## config.mk

```make
export PLATFORM = asap7
export DESIGN_NAME = serial_subtractor
export DESIGN_NICKNAME = d
export VERILOG_FILES = /design/src/rtl/serial_subtractor.sv
export SDC_FILE = /design/constraint.sdc
export NUM_CORES = 1
export LEC_CHECK = 0
export BUFFER_PORTS_ARGS = -buffer_cell BUFx2_ASAP7_75t_R
export CAP_MARGIN = 5
export CORE_MARGIN = 1.2
export CORE_UTILIZATION = 33
export CORNER = WC
export DETAILED_ROUTE_END_ITERATION = 7
export MAX_ROUTING_LAYER = M5
export PLACE_DENSITY = 0.6
export SKIP_CTS_REPAIR_TIMING = 1
export SLEW_MARGIN = 20
export SYNTH_ARGS = -nofsm -noshare
export SYNTH_HDL_FRONTEND = slang
export SYNTH_SLANG_ARGS = --single-unit
```

## constraint.sdc

```tcl
# times in ps, capacitances in fF
create_clock -name clk -period 400 [get_ports clk]
set_input_delay 100 -clock clk [delete_from_list [all_inputs] [get_ports clk]]
set_output_delay 100 -clock clk [all_outputs]
set_load 2 [all_outputs]
```

## src/rtl/serial_subtractor.sv

```systemverilog
// Bit-serial subtractor: computes A - B - borrowin one bit per clock, LSB first,
// and reports result, final borrow and signed overflow with a one-cycle done pulse.
module serial_subtractor #(
    parameter int NUMBITS = 8
) (
    input  logic               clk,
    input  logic               reset,
    input  logic               start,
    input  logic [NUMBITS-1:0] A,
    input  logic [NUMBITS-1:0] B,
    input  logic               borrowin,
    output logic [NUMBITS-1:0] result,
    output logic               borrowout,
    output logic               overflow,
    output logic               busy,
    output logic               done
);

    localparam int unsigned CW = $clog2(NUMBITS);
    localparam logic [CW-1:0] LAST = CW'(NUMBITS - 1);

    typedef enum logic [1:0] {
        IDLE = 2'd0,
        RUN  = 2'd1,
        DONE = 2'd2
    } state_t;

    state_t            r_state;
    state_t            w_next;

    logic [NUMBITS-1:0] r_a;
    logic [NUMBITS-1:0] r_b;
    logic [NUMBITS-1:0] r_diff;
    logic               r_brw;
    logic [CW-1:0]      r_cnt;
    logic [NUMBITS-1:0] r_result;
    logic               r_borrowout;
    logic               r_overflow;
    logic               r_done;

    logic               w_last;
    logic               w_d;
    logic               w_brw_next;

    assign w_last     = (r_state == RUN) && (r_cnt == LAST);
    assign w_d        = r_a[0] ^ r_b[0] ^ r_brw;
    assign w_brw_next = (~r_a[0] & r_b[0]) | (~(r_a[0] ^ r_b[0]) & r_brw);

    always_ff @(posedge clk) begin
        if (!reset) r_state <= IDLE;
        else        r_state <= w_next;
    end

    always_comb begin
        w_next = r_state;
        case (r_state)
            IDLE:    if (start) w_next = RUN;
            RUN:     if (w_last) w_next = DONE;
            DONE:    w_next = IDLE;
            default: w_next = IDLE;
        endcase
    end

    always_ff @(posedge clk) begin
        if (!reset) begin
            r_a         <= '0;
            r_b         <= '0;
            r_diff      <= '0;
            r_brw       <= 1'b0;
            r_cnt       <= '0;
            r_result    <= '0;
            r_borrowout <= 1'b0;
            r_overflow  <= 1'b0;
            r_done      <= 1'b0;
        end else begin
            // done is registered from DONE so it lands one edge after the state entry
            r_done <= (r_state == DONE);
            case (r_state)
                IDLE: begin
                    if (start) begin
                        r_a   <= A;
                        r_b   <= B;
                        r_brw <= borrowin;
                        r_cnt <= '0;
                    end
                end
                RUN: begin
                    r_a    <= r_a >> 1;
                    r_b    <= r_b >> 1;
                    r_brw  <= w_brw_next;
                    r_diff <= {w_d, r_diff[NUMBITS-1:1]};
                    r_cnt  <= r_cnt + 1'b1;
                    if (w_last) begin
                        // on the last step r_a[0]/r_b[0] hold the operand MSBs and w_d is the result MSB
                        r_result    <= {w_d, r_diff[NUMBITS-1:1]};
                        r_borrowout <= w_brw_next;
                        r_overflow  <= (r_a[0] ^ r_b[0]) & (w_d ^ r_a[0]);
                    end
                end
                default: ;
            endcase
        end
    end

    assign result    = r_result;
    assign borrowout = r_borrowout;
    assign overflow  = r_overflow;
    assign busy      = (r_state == RUN);
    assign done      = r_done;

endmodule
```

==> results of run 1 <==
[how the worst max path moves through the flow]
stage,end,depth (start not counted),slack (ps)
after global placement,r_a[3],5,14
after global routing,busy,4,5
after CTS,busy,4,-38
after detailed placement,r_a[3],5,12
final,result[1],6,14
after floorplan,r_a[4],6,23
[worst reg2reg max path, stage delays in order (launching register included)]
cell                  delay [ps]
DFFHQNx1_ASAP7_75t_R          97
BUFx2_ASAP7_75t_R             39
INVx2_ASAP7_75t_R             13
OR5x1_ASAP7_75t_R             95
BUFx3_ASAP7_75t_R             58
NAND2x1_ASAP7_75t_R           23
OA211x2_ASAP7_75t_R           40
[routing by layer]
layer / share of wire (%) / up-vias / wire (um) / global-route usage, %
M1: - / 772 / - / -
M3: 47 / 62 / 209 / 7.72
M6: 0 / 0 / 0 / -
M4: 6.0 / 21 / 27 / 1.69
M2: 42 / 932 / 189 / 8.80
M5: 5.1 / 0 / 23 / 1.77
M7: 0 / - / 0 / -
[state kept, by name, summed over array words and instances, names as in the netlist]
| signal | cells |
|---|---|
| borrowout | 1 |
| done | 1 |
| overflow | 1 |
| r_a | 8 |
| r_b | 8 |
| r_brw | 1 |
| r_cnt | 3 |
| r_diff | 7 |
| r_state | 2 |
| result | 8 |
[layout make-up]
type	instances	area share, %
inverter	28	3.97
clock inverter	1	0.228
sequential	40	36.5
tap	68	6.20
multi-input combinational	124	39.3
clock buffer	7	2.01
timing repair buffer	49	11.9
[Yosys cell counts (5+ instances only)]
master / count
AND2x2_ASAP7_75t_R: 16
AND3x1_ASAP7_75t_R: 8
AO21x1_ASAP7_75t_R: 8
BUFx2_ASAP7_75t_R: 34
DFFHQNx1_ASAP7_75t_R: 40
INVx1_ASAP7_75t_R: 27
NAND2x1_ASAP7_75t_R: 20
NOR2x1_ASAP7_75t_R: 5
OA211x2_ASAP7_75t_R: 27
OA21x2_ASAP7_75t_R: 18
OAI21x1_ASAP7_75t_R: 14
[power groups by stage]
stage	registers, mW	logic [mW]	clock network (mW)
CTS	0.102	0.0299	0.0517
finish	0.102	0.0309	0.0509
global route	0.102	0.0328	0.0537
floorplan	0.106	0.0278	0
detailed placement	0.106	0.0298	0
global placement	0.106	0.0297	0
[logic make-up after synthesis]
family | after synthesis | share of synthesized area, %
adders and majority gates | 1 | 0.708
AOI/OAI and AO/OA | 67 | 25.4
DFF | 40 | 40.5
buffers and inverters | 70 | 16.1
and+or+nand+nor | 56 | 17.3
[stage by stage]
step,setup TNS (ps),worst slack [ps],instance area [sq um],util (%),std cells
after floorplan,0,23.1,28.8,-,234
after global placement,0,14.0,30.5,35.8,301
after detailed placement,0,12.3,30.5,35.8,301
after CTS,-41.6,-38.2,31.2,36.6,309
after global routing,0,5.12,32.0,37.5,317
final,0,14.2,32.0,37.5,317
==> impl_summary.log, run 1 <==
INFO  metric outcome = complete, no violations
INFO  metric power.ir.vdd_worst = 1580 uV
INFO  metric finalSetupViolations = 0
INFO  metric synth-seq-cells = 40
INFO  metric critical_path.max_stage_delay = between 90 and 100 ps
INFO  metric power_frac_clock = 27.7%
INFO  metric die_boundary_height = roughly 12 um
INFO  metric synth.yosys.warnings = 1
INFO  metric crit_path_max_fanout = 12
INFO  metric power.share.sequential = a little under three fifths
INFO  metric fin_crit = 386 ps
INFO  metric floorplan.core_area = 85.3 sq um
INFO  metric grtUsageTotal = 5.30%
INFO  metric drt_iter0_drc = 38
INFO  metric dr.pass1.iters = 2
INFO  metric worst_pin_slew = around 180 ps
INFO  metric layout_stage_area_growth_over_the_synthesis_result = 11.0%
INFO  metric min_period_over_period = a little over nine tenths
INFO  metric grt_start_max_net_pins = 41
INFO  metric cp_data_arrival_time = 445 ps
INFO  metric p_switching = roughly 0.047 mW
INFO  metric hold_path.class = in2reg
INFO  metric r2r_worst_path_depth = 6
INFO  metric timing.hold.worst_endpoint = r_brw
INFO  metric hold_viol = 0
INFO  metric path_cells = BUFx2, INVx2, OR5x1, BUFx3, NAND2x1, OA211x2
INFO  metric power.density_cell_area = 5750 mW/mm^2
INFO  metric worstHoldPathCells = 3
INFO  metric gp_routability_congestion = roughly 0.55
INFO  metric synth_area_leaders = DFFHQNx1_ASAP7_75t_R 40%, OA211x2_ASAP7_75t_R 11%, BUFx2_ASAP7_75t_R 8.6%
INFO  metric starting_utilization_of_the_core_area = 33.8%
INFO  metric path_class = reg2reg
INFO  metric route.antenna.remaining_nets = 0
INFO  metric multi_input_area = between 10 and 15 sq um
INFO  metric synthArstFlopShare = 0%
INFO  metric io-pin-count = 32
INFO  metric slew_violations = 0
INFO  metric route.final.wire_length = between 400 and 500 um
INFO  metric synthesis.nets = around 260
INFO  metric clk_latency = 81 ps
INFO  metric relSlewSlack = 42.9%
INFO  metric crit_required = around 460 ps
INFO  metric filler_cell_count = 432
INFO  metric placement_rows = 34
INFO  metric crit_start = r_state[1]
INFO  metric reg2reg_from = r_state[1]
INFO  metric clkTransAtPathRegs = 58 ps
INFO  metric cts-buffers-inserted = 5
INFO  metric htreeDepth = 2
INFO  metric setup.reg_to_reg.worst_slack = 14 ps
INFO  metric final_layout_size_suffix_gt1_share = 49.0%
INFO  metric detailedPlacementHpwl = 322 um
INFO  metric post-synth-top-area-fraction = 40.5%
INFO  metric detailroute.via_count = about 1800
INFO  metric worst-path-buf-inv = 3
INFO  metric worst_path_max_delay_cell = DFFHQNx1_ASAP7_75t_R
INFO  metric hold_ws = 73.9 ps
INFO  metric timing.critical_path.from_type = register
INFO  metric viasPerCell = 5.64
INFO  metric ff_latch_area = 11.7 sq um
INFO  metric final_nets = 269
INFO  metric worst_setup_path_end_kind = register
INFO  metric grt_pass1_wl = 727 um
INFO  metric grt-ovfl-total = 0
INFO  metric critical_path.top_delay_family = simple AND/OR/NAND/NOR gates
INFO  metric cell_internal_pwr = approximately 0.14 mW
INFO  metric synth_cells = 234
INFO  metric mappedNetlistArea = 28.8 sq um
INFO  metric width_of_the_die = between 10 and 15 um
INFO  metric drt-wirelength-per-cell = 1.42 um
INFO  metric fmaxAchievable = 2590 MHz
INFO  metric finalClockSkew = 10.3 ps
INFO  metric port_buffers = 31
INFO  metric post_synth.cell_area_avg = 0.123 sq um
INFO  metric clock_path_buffers = 2
INFO  metric total_leakage_power = slightly below 400 nW
INFO  metric dieArea = 138 sq um
INFO  metric synthDominantAreaCellType = DFFHQNx1_ASAP7_75t_R
INFO  metric most-common-layout-cells = 48 x BUFx2_ASAP7_75t_R, 40 x DFFHQNx1_ASAP7_75t_R, 27 x OA211x2_ASAP7_75t_R
INFO  metric tritoncts = built
INFO  metric layout_commonest_cell = BUFx2_ASAP7_75t_R
INFO  metric antenna_cells_inserted = 0
INFO  metric start_point_of_the_worst_hold_path = borrowin
INFO  metric clk_root_buffer_cell = BUFx2_ASAP7_75t_R
INFO  metric rsz0062_at_grt = no
INFO  metric yosysSeqAreaShare = 40.5%
INFO  metric maximum_capacitance_violations = 0
INFO  metric p_total = roughly 0.18 mW
INFO  metric synth_flop_cell = DFFHQNx1_ASAP7_75t_R
INFO  metric netSwitchingFraction = between 20% and 30%
INFO  metric crit-reg2reg-capture = result[1]
INFO  metric power_frac_comb = 16.8%
INFO  metric distinct_cells_synth = 19
INFO  metric numClockSinks = 40
INFO  metric first_global_vias = 1685
INFO  metric drc = 0
(Power assumes the default switching activity.)
==> inputs of run 2 (changes only) <==
clock period = 355 ps   (was 400 ps; I/O delays follow)
==> impl_summary.log, run 2 (same netlist as run 1, synthesis figures left out) <==
INFO  metric cp_common_cell = BUFx6f_ASAP7_75t_R
INFO  metric worstHoldPathCells = 3 (unchanged)
INFO  metric clk_latency = 80 ps (about the same)
INFO  metric clk_root_buffer_cell = BUFx2_ASAP7_75t_R
INFO  metric grt-ovfl-total = 0 (unchanged)
INFO  metric final_layout_size_suffix_gt1_share = 51.4% (+2.4 points)
INFO  metric violations = setup timing
INFO  metric grtUsageTotal = 5.45% (+0.15 points)
INFO  metric r2r_worst_path_depth = 6 (unchanged)
INFO  metric first_global_vias = 1790 (+6.2%)
INFO  metric power.ir.vdd_worst = 1540 uV (-2.9%)
INFO  metric layout_commonest_cell = BUFx2_ASAP7_75t_R
INFO  metric drt_iter0_drc = 67 (+76%)
INFO  metric htreeDepth = 2 (unchanged)
INFO  metric drc = 0 (unchanged)
INFO  metric tritoncts = built
INFO  metric min_period_over_period = 106%
INFO  metric timing.critical_path.from_type = register
INFO  metric starting_utilization_of_the_core_area = 33.8% (unchanged)
INFO  metric clock_path_buffers = 2 (unchanged)
INFO  metric final_nets = 279 (+3.7%)
INFO  metric drt-wirelength-per-cell = 1.44 um (+1.7%)
INFO  metric grt_pass1_wl = 758 um (+4.3%)
INFO  metric io-pin-count = 32 (unchanged)
INFO  metric post-route-util = 38.7% (+1.2 points)
INFO  metric power.density_cell_area = 6180 mW/mm^2 (+7.6%)
INFO  metric hold_path.class = in2reg
INFO  metric fmaxAchievable = 2670 MHz
INFO  metric worst_path_max_delay_cell = DFFHQNx1_ASAP7_75t_R
INFO  metric outcome = finished, violations left
INFO  metric setup_slack = -20.2 ps (-34.4 ps)
INFO  metric route.final.wire_length = 471 um (+4.9%)
INFO  metric total_leakage_power = 412 nW (+5.3%)
INFO  metric crit_path_max_fanout = 3 (-9)
INFO  metric grt_start_max_net_pins = 24 (-41%)
INFO  metric dpl-instance-area = 31.0 sq um (+1.7%)
INFO  metric worst_setup_path_end_kind = output pin
INFO  metric dr.pass1.iters = 4 (+2)
INFO  metric width_of_the_die = 11.7 um (unchanged)
INFO  metric tns = -37.9 ps (-37.9 ps)
INFO  metric wl_m2 = 208 um (+10%)
INFO  metric antenna_cells_inserted = 0 (unchanged)
INFO  metric wl_m3 = 210 um (+0.48%)
INFO  metric detailedPlacementHpwl = 333 um (+3.3%)
INFO  metric rsz0062_at_grt = yes
INFO  metric detailroute.via_count = 1876 (+5.0%)
INFO  metric crit_required = 266 ps (-193 ps)
INFO  metric cp_data_arrival_time = 286 ps (-159 ps)
INFO  metric critical_path.max_stage_delay = 104 ps (+7 ps)
INFO  metric slew_violations = 0 (unchanged)
INFO  metric clkTransAtPathRegs = 57 ps (-2 ps)
INFO  metric filler_cell_count = 430 (-0.46%)
INFO  metric finalSetupViolations = 6 (+6)
INFO  metric worst_pin_slew = 111 ps (-71.7 ps)
INFO  metric floorplan.core_area = 85.3 sq um (unchanged)
INFO  metric die_boundary_height = 11.7 um (unchanged)
INFO  metric layout_stage_area_growth_over_the_synthesis_result = 14.4%
INFO  metric path_class = reg2out
INFO  metric finalClockSkew = 8.28 ps (-2.03 ps)
INFO  metric route.antenna.remaining_nets = 0 (unchanged)
INFO  metric fin_crit = between 300 and 400 ps
INFO  metric path_cells = BUFx6f, NAND2x2, INVx2, BUFx6f
INFO  metric placement_rows = 34 (unchanged)
INFO  metric port_buffers = 31 (unchanged)
INFO  metric hold_viol = 0 (unchanged)
INFO  metric dieArea = 138 sq um (unchanged)
INFO  metric most-common-layout-cells = 55 x BUFx2_ASAP7_75t_R, 40 x DFFHQNx1_ASAP7_75t_R, 27 x OA211x2_ASAP7_75t_R
INFO  metric gp_routability_congestion = 0.543 (-1.1%)
INFO  metric maximum_capacitance_violations = 0 (unchanged)
INFO  metric routed_wl_m4 = 32 um (+19%)
INFO  metric numClockSinks = 40 (unchanged)
INFO  metric viasPerCell = 5.74 (+1.8%)
INFO  metric relSlewSlack = 65.3% (+22 points)
INFO  metric cts-buffers-inserted = 5 (unchanged)
INFO  metric p_total = 0.204 mW (+11%)
INFO  metric layout.cell_area.non_filler = 33.0 sq um (+3.1%)
==> run 2: cell types whose count changed in the layout (fill, tap and decap cells not counted) <==
cell                change
BUFx10_ASAP7_75t_R      -1
BUFx3_ASAP7_75t_R       -2
AND4x2_ASAP7_75t_R      +1
BUFx6f_ASAP7_75t_R      +4
INVx3_ASAP7_75t_R       -1
AND4x1_ASAP7_75t_R      -1
BUFx4f_ASAP7_75t_R      +2
OA21x2_ASAP7_75t_R      +1
BUFx2_ASAP7_75t_R       +7
==> run 2: worst max-delay path: cells and delay by family (launching register included) <==
family,cells,cell delay (ps)
DFF,1,104
buffers and inverters,3,86
and+or+nand+nor,1,17
==> run 2: final cells by class <==
type                    instances  area (sq um)  area share [%]
multi-input cells             125          12.7            38.5
flip-flops and latches         40          11.7            35.4
repair buffers                 58          4.75            14.4
well taps                      68          1.98            6.01
inverters                      28          1.27            3.85
clock buffers                   8         0.627            1.90
==> run 2: metrics by stage <==
| stage | std cells | setup WS, ps | hold WS [ps] |
|---|---|---|---|
| after floorplan | 234 | 0.533 | 106 |
| after global placement | 305 | 9.91 | 112 |
| after detailed placement | 305 | 5.56 | 113 |
| after CTS | 313 | -49.9 | 60.2 |
| after global routing | 327 | -35.0 | 54.9 |
| final | 327 | -20.2 | 61.0 |
==> run 2: power by group <==
group / total, mW / switching, mW / internal [mW]
Clock: 0.0520 / 0.0325 / 0.0195
Sequential: 0.115 / 0.00365 / 0.111
Combinational: 0.0370 / 0.0166 / 0.0201
Total: 0.204 / 0.0528 / 0.151
==> run 2: path summary, 6_finish.rpt <==
| kind | startpoint | endpoint | slack [ps] |
|---|---|---|---|
| min | A[7] | r_a[7] | 61 |
| max | r_state[1] | busy | -20 |
| min reg2reg | r_diff[4] | r_diff[3] | 110 |
| max reg2reg | r_state[1] | overflow | -9 |
==> run 2: per-layer routing <==
metal	global-route usage [%]	vias up	share of wire (%)
M1	-	794	-
M2	9.77	991	44
M3	7.70	74	45
M4	1.54	17	6.8
M5	1.53	0	4.2
M6	-	0	0
M7	-	-	0
==> inputs of run 3 (changes only) <==
==> constraint.sdc (replaced) <==
# times in ps, capacitances in fF
create_clock -name clk -period 355 [get_ports clk]
set_input_delay 17.75 -clock clk [delete_from_list [all_inputs] [get_ports clk]]
set_output_delay 17.75 -clock clk [all_outputs]
set_load 2 [all_outputs]
==> impl_summary.log, run 3 (same netlist as run 1, synthesis figures left out) <==
INFO  metric layout.cell_area.non_filler = 33.6 sq um (+1.8%)
INFO  metric path_class = reg2reg
INFO  metric cts-buffers-inserted = 5 (unchanged)
INFO  metric hold_ws = 7.36 ps (-53.7 ps)
INFO  metric multi_input_area = 12.7 sq um (-0.12%)
INFO  metric slew_violations = 0 (unchanged)
INFO  metric starting_utilization_of_the_core_area = 33.8% (unchanged)
INFO  metric setup.reg_to_reg.worst_slack = -4 ps (+5 ps)
INFO  metric route.final.wire_length = 471 um (unchanged)
INFO  metric die_boundary_height = 11.7 um (unchanged)
INFO  metric finalClockSkew = 7.79 ps (-0.487 ps)
INFO  metric grt_pass1_wl = 761 um (+0.40%)
INFO  metric fmaxAchievable = 2790 MHz (+4.6%)
INFO  metric io-pin-count = 32 (unchanged)
INFO  metric crit_end = result[5]
INFO  metric power.ir.vdd_worst = 1670 uV (+8.5%)
INFO  metric grt-ovfl-total = 0 (unchanged)
INFO  metric detailedPlacementHpwl = 335 um (+0.81%)
INFO  metric worst_pin_slew = 185 ps (+73.6 ps)
INFO  metric drt-wirelength-per-cell = 1.41 um (-2.1%)
INFO  metric width_of_the_die = 11.7 um (unchanged)
INFO  metric hold_path.class = in2reg
INFO  metric min_period_over_period = 101% (-4.7 points)
INFO  metric final_nets = 286 (+2.5%)
INFO  metric r2r_worst_path_depth = 6 (unchanged)
INFO  metric first_global_vias = 1713 (-4.3%)
INFO  metric crit_start = r_state[1]
INFO  metric finalSetupViolations = 4 (-2)
INFO  metric grt_use_m3 = 7.54% (-0.16 points)
INFO  metric timing.critical_path.from_type = register
INFO  metric gp_routability_congestion = 0.574 (+5.7%)
INFO  metric crit_required = 415 ps (+148 ps)
INFO  metric instances_no_fill = 334 (+2.1%)
INFO  metric top_usage_layer = M2
INFO  metric dieArea = 138 sq um (unchanged)
INFO  metric reg2reg_from = r_state[1]
INFO  metric most-common-layout-cells = 61 x BUFx2_ASAP7_75t_R, 40 x DFFHQNx1_ASAP7_75t_R, 27 x OA211x2_ASAP7_75t_R
INFO  metric filler_cell_count = 439 (+2.1%)
INFO  metric setup_slack = -3.58 ps (+16.6 ps)
INFO  metric detailroute.via_count = 1871 (-0.27%)
INFO  metric htreeDepth = 2 (unchanged)
INFO  metric grt.m2_usage = 10.2% (+0.44 points)
INFO  metric placedCellCount = 305 (unchanged)
INFO  metric crit-reg2reg-capture = result[5]
INFO  metric rsz0062_at_grt = yes
INFO  metric cp_data_arrival_time = 418 ps (+132 ps)
INFO  metric outcome = finished, violations left
INFO  metric numClockSinks = 40 (unchanged)
INFO  metric dr.pass1.iters = 4 (unchanged)
INFO  metric clock_path_buffers = 2 (unchanged)
INFO  metric grt_util_m4 = 1.63% (+0.087 points)
INFO  metric hold_viol = 0 (unchanged)
INFO  metric fin_crit = 359 ps (-16.6 ps)
INFO  metric floorplan.core_area = 85.3 sq um (unchanged)
INFO  metric pre_cts_ws = 2.34 ps (-3.23 ps)
INFO  metric dpl-instance-area = 31.1 sq um (+0.24%)
INFO  metric port_buffers = 31 (unchanged)
INFO  metric grt_start_max_net_pins = 41 (+71%)
INFO  metric maximum_capacitance_violations = 0 (unchanged)
INFO  metric placement_rows = 34 (unchanged)
INFO  metric clk_latency = 80 ps (about the same)
INFO  metric final_layout_size_suffix_gt1_share = 52.3% (+0.90 points)
INFO  metric crit_path_max_fanout = 13 (+10)
INFO  metric worst_setup_path_end_kind = register
INFO  metric viasPerCell = 5.60 (-2.4%)
INFO  metric violations = setup timing
INFO  metric tritoncts = built
INFO  metric total_leakage_power = 419 nW (+1.9%)
INFO  metric antenna_cells_inserted = 0 (unchanged)
INFO  metric power.density_cell_area = 6270 mW/mm^2 (+1.4%)
INFO  metric route.antenna.remaining_nets = 0 (unchanged)
INFO  metric clk_root_buffer_cell = BUFx2_ASAP7_75t_R
INFO  metric grtUsageTotal = 5.50% (+0.045 points)
INFO  metric ff_latch_area = 11.7 sq um (unchanged)
INFO  metric layout_stage_area_growth_over_the_synthesis_result = 16.4%
INFO  metric clkTransAtPathRegs = 57 ps (about the same)
INFO  metric layout_commonest_cell = BUFx2_ASAP7_75t_R
INFO  metric drc = 0 (unchanged)
INFO  metric relSlewSlack = 42.3% (-23 points)
INFO  metric worstHoldPathCells = 3 (unchanged)
INFO  metric drt_iter0_drc = 72 (+7.5%)
INFO  metric p_total = 0.210 mW (+3.2%)
[run 3: area by class of cell]
type	count	share of cell area [%]
clock buffer	7	1.91
clock inverter	1	0.217
inverter	28	3.78
multi-input combinational	125	37.7
sequential	40	34.8
tap	68	5.91
timing repair buffer	65	15.7
[run 3: worst min-delay path by stage]
stage	startpoint	end
after CTS	A[7]	r_a[7]
after floorplan	start	r_a[7]
after detailed placement	A[7]	r_a[7]
after global placement	A[7]	r_a[7]
final	B[4]	r_b[4]
after global routing	B[2]	r_b[2]
[run 3: per-layer routing]
layer / vias up / wire (um)
M5: 0 / 14
M3: 59 / 215
M1: 807 / -
M4: 12 / 29
M2: 993 / 211
M7: - / 0
M6: 0 / 0
[run 3: worst max-delay path: stages (launching register included)]
cell,delay (ps)
DFFHQNx1_ASAP7_75t_R,104
BUFx3_ASAP7_75t_R,37
INVx2_ASAP7_75t_R,12
OR5x1_ASAP7_75t_R,76
BUFx6f_ASAP7_75t_R,45
NAND2x1_ASAP7_75t_R,23
OA211x2_ASAP7_75t_R,40
[run 3: stage by stage]
stage / setup TNS [ps] / util (%)
after floorplan: 0 / -
after global placement: 0 / 36.5
after detailed placement: 0 / 36.5
after CTS: -20.3 / 37.3
after global routing: -92.4 / 39.4
final: -6.72 / 39.4
[run 3: report_power, final]
group	internal, mW	total (mW)	switching (mW)	leakage [nW]
sequential	0.111	0.115	0.00365	108
combinational	0.0210	0.0382	0.0169	301
clock	0.0236	0.0572	0.0336	11.0
total	0.156	0.210	0.0542	419
